--- src/rtl/fetch_buffer_if.sv ---
// -----------------------------------------------------------------------------
// fetch_buffer_if
//   Groups the fetch-side bundle, the decode-side bundle and the flow-control
//   signals of the fetch buffer. Each IF_ID packet is carried as parallel
//   per-lane fields (valid, inst, PC, NPC, predict_taken), with lane 0 being
//   the oldest instruction.
//   master : fetch/decode side (drives bundle, squash, dispatch_num)
//   slave  : fetch buffer (drives fb_stall, id_* bundle, fb_count)
// -----------------------------------------------------------------------------
interface fetch_buffer_if #(
    parameter int N     = 2,
    parameter int DEPTH = 8
);
    logic                           squash;
    logic [N-1:0]                   if_valid;
    logic [N-1:0][31:0]             if_inst;
    logic [N-1:0][31:0]             if_pc;
    logic [N-1:0][31:0]             if_npc;
    logic [N-1:0]                   if_pt;
    logic [$clog2(N+1)-1:0]         dispatch_num;

    logic                           fb_stall;
    logic [N-1:0]                   id_valid;
    logic [N-1:0][31:0]             id_inst;
    logic [N-1:0][31:0]             id_pc;
    logic [N-1:0][31:0]             id_npc;
    logic [N-1:0]                   id_pt;
    logic [$clog2(DEPTH+1)-1:0]     fb_count;

    modport master (
        output squash, if_valid, if_inst, if_pc, if_npc, if_pt, dispatch_num,
        input  fb_stall, id_valid, id_inst, id_pc, id_npc, id_pt, fb_count
    );

    modport slave (
        input  squash, if_valid, if_inst, if_pc, if_npc, if_pt, dispatch_num,
        output fb_stall, id_valid, id_inst, id_pc, id_npc, id_pt, fb_count
    );
endinterface

--- src/rtl/fetch_buffer.sv ---
// -----------------------------------------------------------------------------
// fetch_buffer
//   Instruction queue between fetch and decode. A DEPTH-entry ring absorbs up
//   to N packets per cycle (valid lanes compacted in lane order) and presents
//   the N oldest entries to decode, lane 0 oldest. Stalls fetch when a full
//   bundle might not fit; squash empties the queue on the next edge.
//   Ports:
//     clock  in  rising-edge clock
//     reset  in  asynchronous reset, active low
//     fb     fetch_buffer_if.slave (bundle in, bundle out, stall, count)
// -----------------------------------------------------------------------------
module fetch_buffer #(
    parameter int DEPTH = 8,
    parameter int N     = 2
) (
    input  logic           clock,
    input  logic           reset,
    fetch_buffer_if.slave  fb
);
    localparam int          IW  = $clog2(DEPTH);
    localparam int          PW  = IW + 1;          // pointer with wrap bit
    localparam int          CW  = $clog2(DEPTH + 1);
    localparam int          DW  = $clog2(N + 1);
    localparam logic [31:0] NOP = 32'h0000_0013;

    // Ring storage: payload only, never reset (validity comes from r_count).
    logic [31:0]    r_inst [DEPTH];
    logic [31:0]    r_pc   [DEPTH];
    logic [31:0]    r_npc  [DEPTH];
    logic           r_pt   [DEPTH];

    logic [PW-1:0]  r_head, r_tail;
    logic [CW-1:0]  r_count;

    logic                   w_stall, w_accept;
    logic [N-1:0][DW-1:0]   w_slot;
    logic [DW-1:0]          w_vcnt, w_enq, w_avail, w_deq;

    // Stall looks only at registered occupancy: (DEPTH - count) < N.
    assign w_stall  = (r_count > CW'(DEPTH - N));
    assign w_accept = !w_stall && !fb.squash;

    // Prefix count of valid lanes gives each valid lane its offset from tail,
    // which closes any gaps between valid lanes.
    always_comb begin
        w_vcnt = '0;
        for (int i = 0; i < N; i++) begin
            w_slot[i] = w_vcnt;
            if (fb.if_valid[i]) w_vcnt = w_vcnt + DW'(1);
        end
    end

    assign w_enq   = w_accept ? w_vcnt : '0;
    assign w_avail = (r_count < CW'(N)) ? DW'(r_count) : DW'(N);
    // Decode may ask for more than is presented; clamp to what is visible.
    assign w_deq   = (fb.dispatch_num < w_avail) ? fb.dispatch_num : w_avail;

    always_ff @(posedge clock) begin
        for (int i = 0; i < N; i++) begin
            if (w_accept && fb.if_valid[i]) begin
                logic [PW-1:0] p;
                p = r_tail + PW'(w_slot[i]);
                r_inst[p[IW-1:0]] <= fb.if_inst[i];
                r_pc[p[IW-1:0]]   <= fb.if_pc[i];
                r_npc[p[IW-1:0]]  <= fb.if_npc[i];
                r_pt[p[IW-1:0]]   <= fb.if_pt[i];
            end
        end
    end

    always_ff @(posedge clock or negedge reset) begin
        if (!reset) begin
            r_head  <= '0;
            r_tail  <= '0;
            r_count <= '0;
        end else if (fb.squash) begin
            r_head  <= '0;
            r_tail  <= '0;
            r_count <= '0;
        end else begin
            r_head  <= r_head + PW'(w_deq);
            r_tail  <= r_tail + PW'(w_enq);
            r_count <= r_count + CW'(w_enq) - CW'(w_deq);
            assert (r_count <= CW'(DEPTH));
        end
    end

    // Output lanes: entry[head+i] while i < min(count, N), else a NOP bubble.
    always_comb begin
        fb.id_valid = '0;
        fb.id_inst  = '0;
        fb.id_pc    = '0;
        fb.id_npc   = '0;
        fb.id_pt    = '0;
        for (int i = 0; i < N; i++) begin
            logic [PW-1:0] p;
            p = r_head + PW'(i);
            if (DW'(i) < w_avail) begin
                fb.id_valid[i] = 1'b1;
                fb.id_inst[i]  = r_inst[p[IW-1:0]];
                fb.id_pc[i]    = r_pc[p[IW-1:0]];
                fb.id_npc[i]   = r_npc[p[IW-1:0]];
                fb.id_pt[i]    = r_pt[p[IW-1:0]];
            end else begin
                fb.id_inst[i]  = NOP;
            end
        end
    end

    assign fb.fb_stall = w_stall;
    assign fb.fb_count = r_count;
endmodule

--- src/flat_wrapper.sv ---
// flat-port wrapper written by rule: the top's interface ports become plain ports
module fetch_buffer_flat 
#(
    parameter int DEPTH = 8,
    parameter int N     = 2
)
  (clock, reset, fb_squash, fb_if_valid, fb_if_inst, fb_if_pc, fb_if_npc, fb_if_pt, fb_dispatch_num, fb_fb_stall, fb_id_valid, fb_id_inst, fb_id_pc, fb_id_npc, fb_id_pt, fb_fb_count);
  fetch_buffer_if #(.N(N), .DEPTH(DEPTH)) fb_i ();
  input  logic clock;
  input  logic reset;
  input wire logic [$bits(fb_i.squash)-1:0] fb_squash;
  input wire logic [$bits(fb_i.if_valid)-1:0] fb_if_valid;
  input wire logic [$bits(fb_i.if_inst)-1:0] fb_if_inst;
  input wire logic [$bits(fb_i.if_pc)-1:0] fb_if_pc;
  input wire logic [$bits(fb_i.if_npc)-1:0] fb_if_npc;
  input wire logic [$bits(fb_i.if_pt)-1:0] fb_if_pt;
  input wire logic [$bits(fb_i.dispatch_num)-1:0] fb_dispatch_num;
  output wire logic [$bits(fb_i.fb_stall)-1:0] fb_fb_stall;
  output wire logic [$bits(fb_i.id_valid)-1:0] fb_id_valid;
  output wire logic [$bits(fb_i.id_inst)-1:0] fb_id_inst;
  output wire logic [$bits(fb_i.id_pc)-1:0] fb_id_pc;
  output wire logic [$bits(fb_i.id_npc)-1:0] fb_id_npc;
  output wire logic [$bits(fb_i.id_pt)-1:0] fb_id_pt;
  output wire logic [$bits(fb_i.fb_count)-1:0] fb_fb_count;
  assign fb_i.squash = fb_squash;
  assign fb_i.if_valid = fb_if_valid;
  assign fb_i.if_inst = fb_if_inst;
  assign fb_i.if_pc = fb_if_pc;
  assign fb_i.if_npc = fb_if_npc;
  assign fb_i.if_pt = fb_if_pt;
  assign fb_i.dispatch_num = fb_dispatch_num;
  assign fb_fb_stall = fb_i.fb_stall;
  assign fb_id_valid = fb_i.id_valid;
  assign fb_id_inst = fb_i.id_inst;
  assign fb_id_pc = fb_i.id_pc;
  assign fb_id_npc = fb_i.id_npc;
  assign fb_id_pt = fb_i.id_pt;
  assign fb_fb_count = fb_i.fb_count;
  fetch_buffer #(.DEPTH(DEPTH), .N(N)) u_core (.clock(clock), .reset(reset), .fb(fb_i));
endmodule
--- config.mk ---
export PLATFORM = asap7
export DESIGN_NAME = fetch_buffer_flat
export DESIGN_NICKNAME = d
export VERILOG_FILES = /design/src/rtl/fetch_buffer_if.sv /design/src/rtl/fetch_buffer.sv /design/src/flat_wrapper.sv
export SDC_FILE = /design/constraint.sdc
export NUM_CORES = 1
export LEC_CHECK = 0
export ABC_AREA = 1
export BUFFER_PORTS_ARGS = -buffer_cell BUFx4_ASAP7_75t_R
export CORE_UTILIZATION = 57
export CORNER = TC
export CTS_CLUSTER_DIAMETER = 10
export CTS_CLUSTER_SIZE = 24
export DETAILED_ROUTE_END_ITERATION = 7
export GPL_TIMING_DRIVEN = 0
export PLACE_DENSITY = 0.83
export SLEW_MARGIN = 40
export SYNTH_ARGS = -nofsm -noshare
export SYNTH_HDL_FRONTEND = slang
export SYNTH_SLANG_ARGS = --single-unit
--- constraint.sdc ---
# times in ps, capacitances in fF
create_clock -name clock -period 450 [get_ports clock]
set_input_delay 22.5 -clock clock [delete_from_list [all_inputs] [get_ports clock]]
set_output_delay 22.5 -clock clock [all_outputs]
set_load 0.5 [all_outputs]
### Word level (Yosys, flattened, before mapping)

Memories as Yosys holds them, arrays and structs flattened.
Index checks and enable logic that the tools add are counted.

| storage, ports and cells | value |
|---|---|
| output and inout port bits | 201 |
| memory bits (writable) | 776 |
| word-level logic and storage cells | 46 |
| bits in registers | 12 |
| input port bits | 201 |
| memories kept | 4 |

Memory list:

| memory | depth | width | read ports | clocked after memory_dff | wr ports | line | text |
|---|---|---|---|---|---|---|---|
| u_core.r_inst | 8 | 32 | 2 | 0 | 2 | fetch_buffer.sv:27 | `logic [31:0] r_inst [DEPTH];` |
| u_core.r_npc | 8 | 32 | 2 | 0 | 2 | fetch_buffer.sv:29 | `logic [31:0] r_npc [DEPTH];` |
| u_core.r_pc | 8 | 32 | 2 | 0 | 2 | fetch_buffer.sv:28 | `logic [31:0] r_pc [DEPTH];` |
| u_core.r_pt | 8 | 1 | 2 | 0 | 2 | fetch_buffer.sv:30 | `logic r_pt [DEPTH];` |

| cells by class | value |
|---|---|
| reduce and logical (&&, ||, !) cells | 5 |
| order comparisons | 5 |
| mux-type cells | 22 |
| add/subtract/negate cells | 7 |

Operators by type and width:

| cell | count |
|---|---|
| two-way mux 32 bit | 6 |
| adder 4 x 2 -> 4 bit | 3 |
| two-way mux 4 bit | 3 |
| two-way mux 1 bit | 9 |
| two-way mux 2 bit | 4 |
| > comparator 4 x 3 -> 1 bit (second input constant) | 1 |
| < comparator 1 x 2 -> 1 bit (first input constant) | 2 |
| < comparator 4 x 2 -> 1 bit (second input constant) | 1 |
| subtractor 4 x 2 -> 4 bit | 1 |
| adder 3 x 1 -> 3 bit | 1 |
| adder 3 x 1 -> 3 bit (second input constant) | 1 |
| logical AND 1 bit | 3 |
| adder 1 x 1 -> 2 bit (second input constant) | 1 |
| zero test 1 bit | 2 |
| < comparator 2 bit | 1 |

### Depth between registers and ports, before layout

| depth | value |
|---|---|
| depth in word-level cells | 7 |
| mapped depth | 15 |
| depth with buffers taken out | 13 |

### Worst setup path after synthesis

No wires, ideal clock.

| path | value |
|---|---|
| kind | flip-flop to flip-flop |
| start | register u_core.r_count[1] (netlist: u_core.fb.fb_count[1]) |
| end | register u_core.r_count[3] (netlist: u_core.fb.fb_count[3]) |
| cell stages (with the launch flop) | 11 |
| library setup time | 18.8 ps |
| data required time | 431.2 ps |
| clock period less this slack | 444.5 ps |
| data arrival time | 425.7 ps |
| setup slack | 5.5 ps |
| buffers on the path | 0 |
| cells stage by stage | DFFASRHQNx1 -> NAND2x2 -> AOI211x1 -> NAND2x1 -> FAx1 -> FAx1 -> NOR2x1 -> AO21x1 -> NAND2x1 -> AND2x2 -> OA21x2 |

| between the ends | value |
|---|---|
| longest elaborated chain between the ends | 7 |
| elaborated cells between the ends (all ways) | 11 |
| classes of those cells | add/sub: 2; order compare: 3; mux: 4; reduce/logical: 2 |

Ends and longest elaborated chain:

| element | line | text |
|---|---|---|
| from (decl) | fetch_buffer.sv:33 | `logic [CW-1:0] r_count;` |
| from (signal assigned) | fetch_buffer.sv:83 | `r_count <= r_count + CW'(w_enq) - CW'(w_deq);` |
| > comparator 4 x 3 -> 1 bit | fetch_buffer.sv:40 | `assign w_stall = (r_count > CW'(DEPTH - N));` |
| zero test 1 bit | fetch_buffer.sv:41 | `assign w_accept = !w_stall && !fb.squash;` |
| logical AND 1 bit | fetch_buffer.sv:41 |  |
| two-way mux 2 bit | fetch_buffer.sv:53 | `assign w_enq = w_accept ? w_vcnt : '0;` |
| adder 4 x 2 -> 4 bit | fetch_buffer.sv:83 |  |
| subtractor 4 x 2 -> 4 bit * | fetch_buffer.sv:83 |  |
| two-way mux 4 bit * | fetch_buffer.sv:76 | `end else if (fb.squash) begin` |

Mark *: on every way between the ends. The rest lies on a longest branch, timed or not.

### Worst setup path after layout

| path | value |
|---|---|
| start | register u_core.r_head[1] |
| end | output fb_id_npc[49] |

| between the ends | value |
|---|---|
| longest elaborated chain between the ends | 3 |

Ends and longest elaborated chain:

| element | line | text |
|---|---|---|
| from (decl) | fetch_buffer.sv:32 | `logic [PW-1:0] r_head, r_tail;` |
| from (signal assigned) | fetch_buffer.sv:81 | `r_head <= r_head + PW'(w_deq);` |
| adder 3 x 1 -> 3 bit | fetch_buffer.sv:97 | `p = r_head + PW'(i);` |
| memory (8 x 32 bit) | n/a |  |
| two-way mux 32 bit | fetch_buffer.sv:98 | `if (DW'(i) < w_avail) begin` |
| to (decl) | flat_wrapper.sv:22 | `output wire logic [$bits(fb_i.id_npc)-1:0] fb_id_npc;` |

No other way between the ends.

==> flow_summary.yaml <==
synthesis:
  most_area_consuming_cells_after_synthesis: "DFFHQNx1_ASAP7_75t_R (25%), OAI21x1_ASAP7_75t_R (12%), BUFx2_ASAP7_75t_R (7.0%)"
  synth-compound-area-share: 0.368
  synth-warning-count: 1
  mappedNetlistArea_um2: 919
  synth-adder-area-share: 0.000888
  syn-mean-instance-area_um2: 0.116
  synth.yosys.seq_area_share: 0.250
  post-synth-top-area-fraction: 0.246
  synth_simple_gate_area_share: 0.261
  fraction_of_synthesized_cell_area_in_xor_and_xnor_cells: 0.000349
  synthDominantAreaCellType: "DFFHQNx1_ASAP7_75t_R"
  synth.distinct_cells: 39
  synthCells: 7905
  ys_seq_elements: 786
  dominant_combinational_cell_family_by_area_after_synthesis: "compound AO/OA/AOI/OAI gates"
detailed_routing:
  drt_wl_total_mm: 37.0
  number_of_vias_per_cell: 9.11
  drcViolationCount: 0
  drtIter0Drc: 2198
  pre_repair_dr_iteration_count: 8
  routed-via-count: 88900
  antenna_left: 0
  wl_per_cell_um: 3.79
worst_setup_path:
  ff2ff_path_depth: 11
  cp_slowest_cell: "DFFASRHQNx1_ASAP7_75t_R"
  critPathArrivalTime_ps: 474
  regToRegEndpoint: "u_core.r_npc[1][7]$_DFFE_PP_"
  cp_dominant_cell_by_count: "BUFx6f_ASAP7_75t_R"
  cp_slowest_stage_delay_ps: 75
  r2r_start: "u_core.fb.fb_count[2]$_DFF_PN0_"
  crit_type: "register to primary output"
  worstSetupStartpointType: "register"
  path_cells: "BUFx6f, BUFx6f, NOR2x2, NAND2x2, NAND2x2, BUFx3, INVx4, BUFx12f, BUFx6f, BUFx6f, AOI21x1, BUFx4f"
  critical_path.endpoint_type: "primary output"
  cp_data_required_time_ps: 428
  crit_path_max_fanout: 11
  ff2ff_setup_slack_ps: -15
clock_network:
  cts.path.max_buffers: 3
  cts_tree: "done"
  worst_setup_hold_path_clk_slew_ps: 22
  cts_made_buffers: 47
  cts-root-buf: "BUFx8_ASAP7_75t_R"
  clock_sink_count: 786
  clkLatencyLatePin_ps: 114
  clock_tree.htree_level_count: 2
place:
  placed_cells: 8498
  place.port_buffers: 213
  post-dp-hpwl_mm: 25.0
  routability_congestion_estimate: 0.696
timing:
  fmax_achieved_mhz: 2020
  hold_vio_cnt_final: 0
  timing.final.max_slew_violations: 0
  worstMarginPinSlew_ps: 138
  min_period_over_period: 1.10
  timing.clock.skew_ps: 14.1
  final_worst_slack_ps: -46.1
  whs_ps: 1.95
  fin_crit_ps: 496
  timing.final.setup_violations: 475
  relSlewSlack: 0.568
  rsz0062_at_grt: "yes"
cells_and_area:
  nNetsFinal: 9565
  area.growth.synth_to_final_pct: 18.7
  n_antenna_cell: 0
  final_layout_size_suffix_gt1_frac: 0.334
  finish.cell_count_without_fillers: 9763
  fillers: 7372
global_route:
  globalRouteOverflowTotal: 0
  grt_pass1_vias: 76800
  grt_start_max_net_pins: 26
  grt_pass1_wl_mm: 49.5
  grt_util_all_layers: 0.236
die:
  floorplan.initialDensity: 0.573
  ioPinCount: 402
  core_um2: 1600
  die_width_um: 42.2
  fp-row-count: 148
  fp.dieArea_um2: 1780
  die_height_um: 42.2
pwr:
  irDropWorstVdd_v: 0.00718
  power_leakage_uw: 1.01
  power.density_cell_area_nw_per_um2: 14900
hold_path:
  worst_case_hold_path_end_point: "u_core.r_inst[3][29]$_DFFE_PP_"
  hp-start: "fb_if_inst[29]"
  hold_depth: 6
  timing.hold.worst.class: "input pin to register"
run_status:
  violations: "negative setup slack"
  run_status: "finished with violations"
job:
  drv.max_cap_violation_count: 0
through the flow:
step / util / setup TNS, ps / area [µm²] / power, µW / setup slack (ps)
after floorplan: - / 0 / 920 / 10700 / 5.48
after global placement: 0.594 / -29173 / 952 / 13000 / -90.9
after detailed placement: 0.594 / -31511 / 952 / 13100 / -96.0
after CTS: 0.671 / -1324 / 1080 / 15500 / -28.1
after global routing: 0.681 / -5237 / 1090 / 16400 / -54.0
final: 0.681 / -5560 / 1090 / 16200 / -46.1
cell usage in the layout, fill, tap and decap left out, types with 6 or more instances in the layout:
master	instances
DFFASRHQNx1_ASAP7_75t_R	10
NAND2x2_ASAP7_75t_R	10
OAI22x1_ASAP7_75t_R	198
AOI22x1_ASAP7_75t_R	102
INVx2_ASAP7_75t_R	6
OR2x2_ASAP7_75t_R	154
AO21x1_ASAP7_75t_R	709
DFFHQNx1_ASAP7_75t_R	776
AOI221x1_ASAP7_75t_R	32
OAI21x1_ASAP7_75t_R	969
AND3x1_ASAP7_75t_R	142
NOR2x2_ASAP7_75t_R	13
BUFx4_ASAP7_75t_R	97
INVx1_ASAP7_75t_R	957
BUFx2_ASAP7_75t_R	1697
OA211x2_ASAP7_75t_R	236
INVx3_ASAP7_75t_R	7
AND2x2_ASAP7_75t_R	108
NAND2x1_ASAP7_75t_R	588
TIEHIx1_ASAP7_75t_R	10
AOI21x1_ASAP7_75t_R	539
BUFx12f_ASAP7_75t_R	83
BUFx6f_ASAP7_75t_R	91
NAND3x1_ASAP7_75t_R	393
BUFx3_ASAP7_75t_R	166
OA21x2_ASAP7_75t_R	197
BUFx4f_ASAP7_75t_R	173
AO22x1_ASAP7_75t_R	9
BUFx16f_ASAP7_75t_R	44
NOR2x1_ASAP7_75t_R	521
OR3x1_ASAP7_75t_R	71
NOR3x1_ASAP7_75t_R	215
what timing repair did:
action | 4_1_cts | 5_1_grt
gates cloned | 19 | 15
hold buffers | 1075 | 0
gates resized for setup | 632 | 253
setup buffers | 48 | 35
pin swaps | 37 | 63
endpoints found under the hold margin | 796 | 0
setup endpoints to repair | 897 | 791
synth_stat cells, drive strengths merged:
library cell,count
AOI221,32
AND3,144
TIEHI,1
OR3,72
XOR2,1
AOI211,2
FA,4
NOR2,533
DFFHQN,776
AO21,710
AO22,9
OR4,1
OAI22,198
AND2,113
OA22,2
OA211,236
XNOR2,1
AOI21,539
AOI22,102
NOR3,217
INV,970
DFFASRHQN,10
BUF,909
NAND3,398
AO32,4
OR2,154
OAI21,969
AND4,3
NAND2,598
OA21,197
cell type report:
type | count | area, µm² | share of cell area
tie | 10 | 0.437 | 0.000401
tap | 371 | 10.8 | 0.00991
clock inverter | 25 | 5.48 | 0.00502
clock buffer | 56 | 15.8 | 0.0145
buffer | 901 | 85.2 | 0.0781
timing repair buffer | 1404 | 118 | 0.108
multi-input combinational | 5240 | 582 | 0.534
sequential | 786 | 230 | 0.211
inverter | 970 | 42.8 | 0.0393
worst max-delay path by stage:
stage | end | slack (ps) | start | cells past startpoint
CTS | fb_id_inst[34] | -28 | u_core.r_head[1]$_DFF_PN0_ | 10
finish | fb_id_npc[49] | -46 | u_core.r_head[1]$_DFF_PN0_ | 12
detailed placement | u_core.r_inst[7][11]$_DFFE_PP_ | -96 | u_core.fb.fb_count[1]$_DFF_PN0_ | 13
floorplan | u_core.fb.fb_count[3]$_DFF_PN0_ | 5 | u_core.fb.fb_count[1]$_DFF_PN0_ | 10
global route | fb_id_npc[49] | -54 | u_core.r_head[1]$_DFF_PN0_ | 12
global placement | u_core.r_inst[7][7]$_DFFE_PP_ | -91 | u_core.fb.fb_count[1]$_DFF_PN0_ | 13
flip-flops by register name, indices dropped and copies added, names as in the netlist:
| name | count |
|---|---|
| u_core.fb.fb_count | 4 |
| u_core.r_pt | 8 |
| u_core.r_npc | 256 |
| u_core.r_pc | 256 |
| u_core.r_tail | 3 |
| u_core.r_head | 3 |
| u_core.r_inst | 256 |
where the power goes:
group          leakage [µW]  switching (µW)  total, µW  internal, µW
sequential            0.177             539       4070          3530
clock                0.0290             891       1680           786
combinational         0.805            5610      10500          4880
total                  1.01            7040      16200          9200
worst max-delay path, delay by kind of cell, from the launching register on:
| family | cells | cell delay [ps] |
|---|---|---|
| buf+inv | 8 | 187 |
| flops | 1 | 75 |
| simple gates | 3 | 59 |
| compound gates | 1 | 20 |
cell families (layout without fill, tap and decap cells):
group | Yosys count | in the layout
buf+inv | 1879 | 3356
other cells | 1 | 10
flops | 786 | 786
simple gates | 2233 | 2234
fa+ha+maj | 4 | 4
compound gates | 3000 | 3000
xor+xnor | 2 | 2
per-layer routing:
layer / track usage / wire (µm) / vias up
M1: - / - / 29200
M2: 0.455 / 9250 / 45600
M3: 0.453 / 16500 / 11400
M4: 0.131 / 7740 / 2444
M5: 0.119 / 3130 / 252
M6: 0.00496 / 324 / 42
M7: 0.00615 / 106 / -
Note: power is estimated with default switching activity, not from simulation.
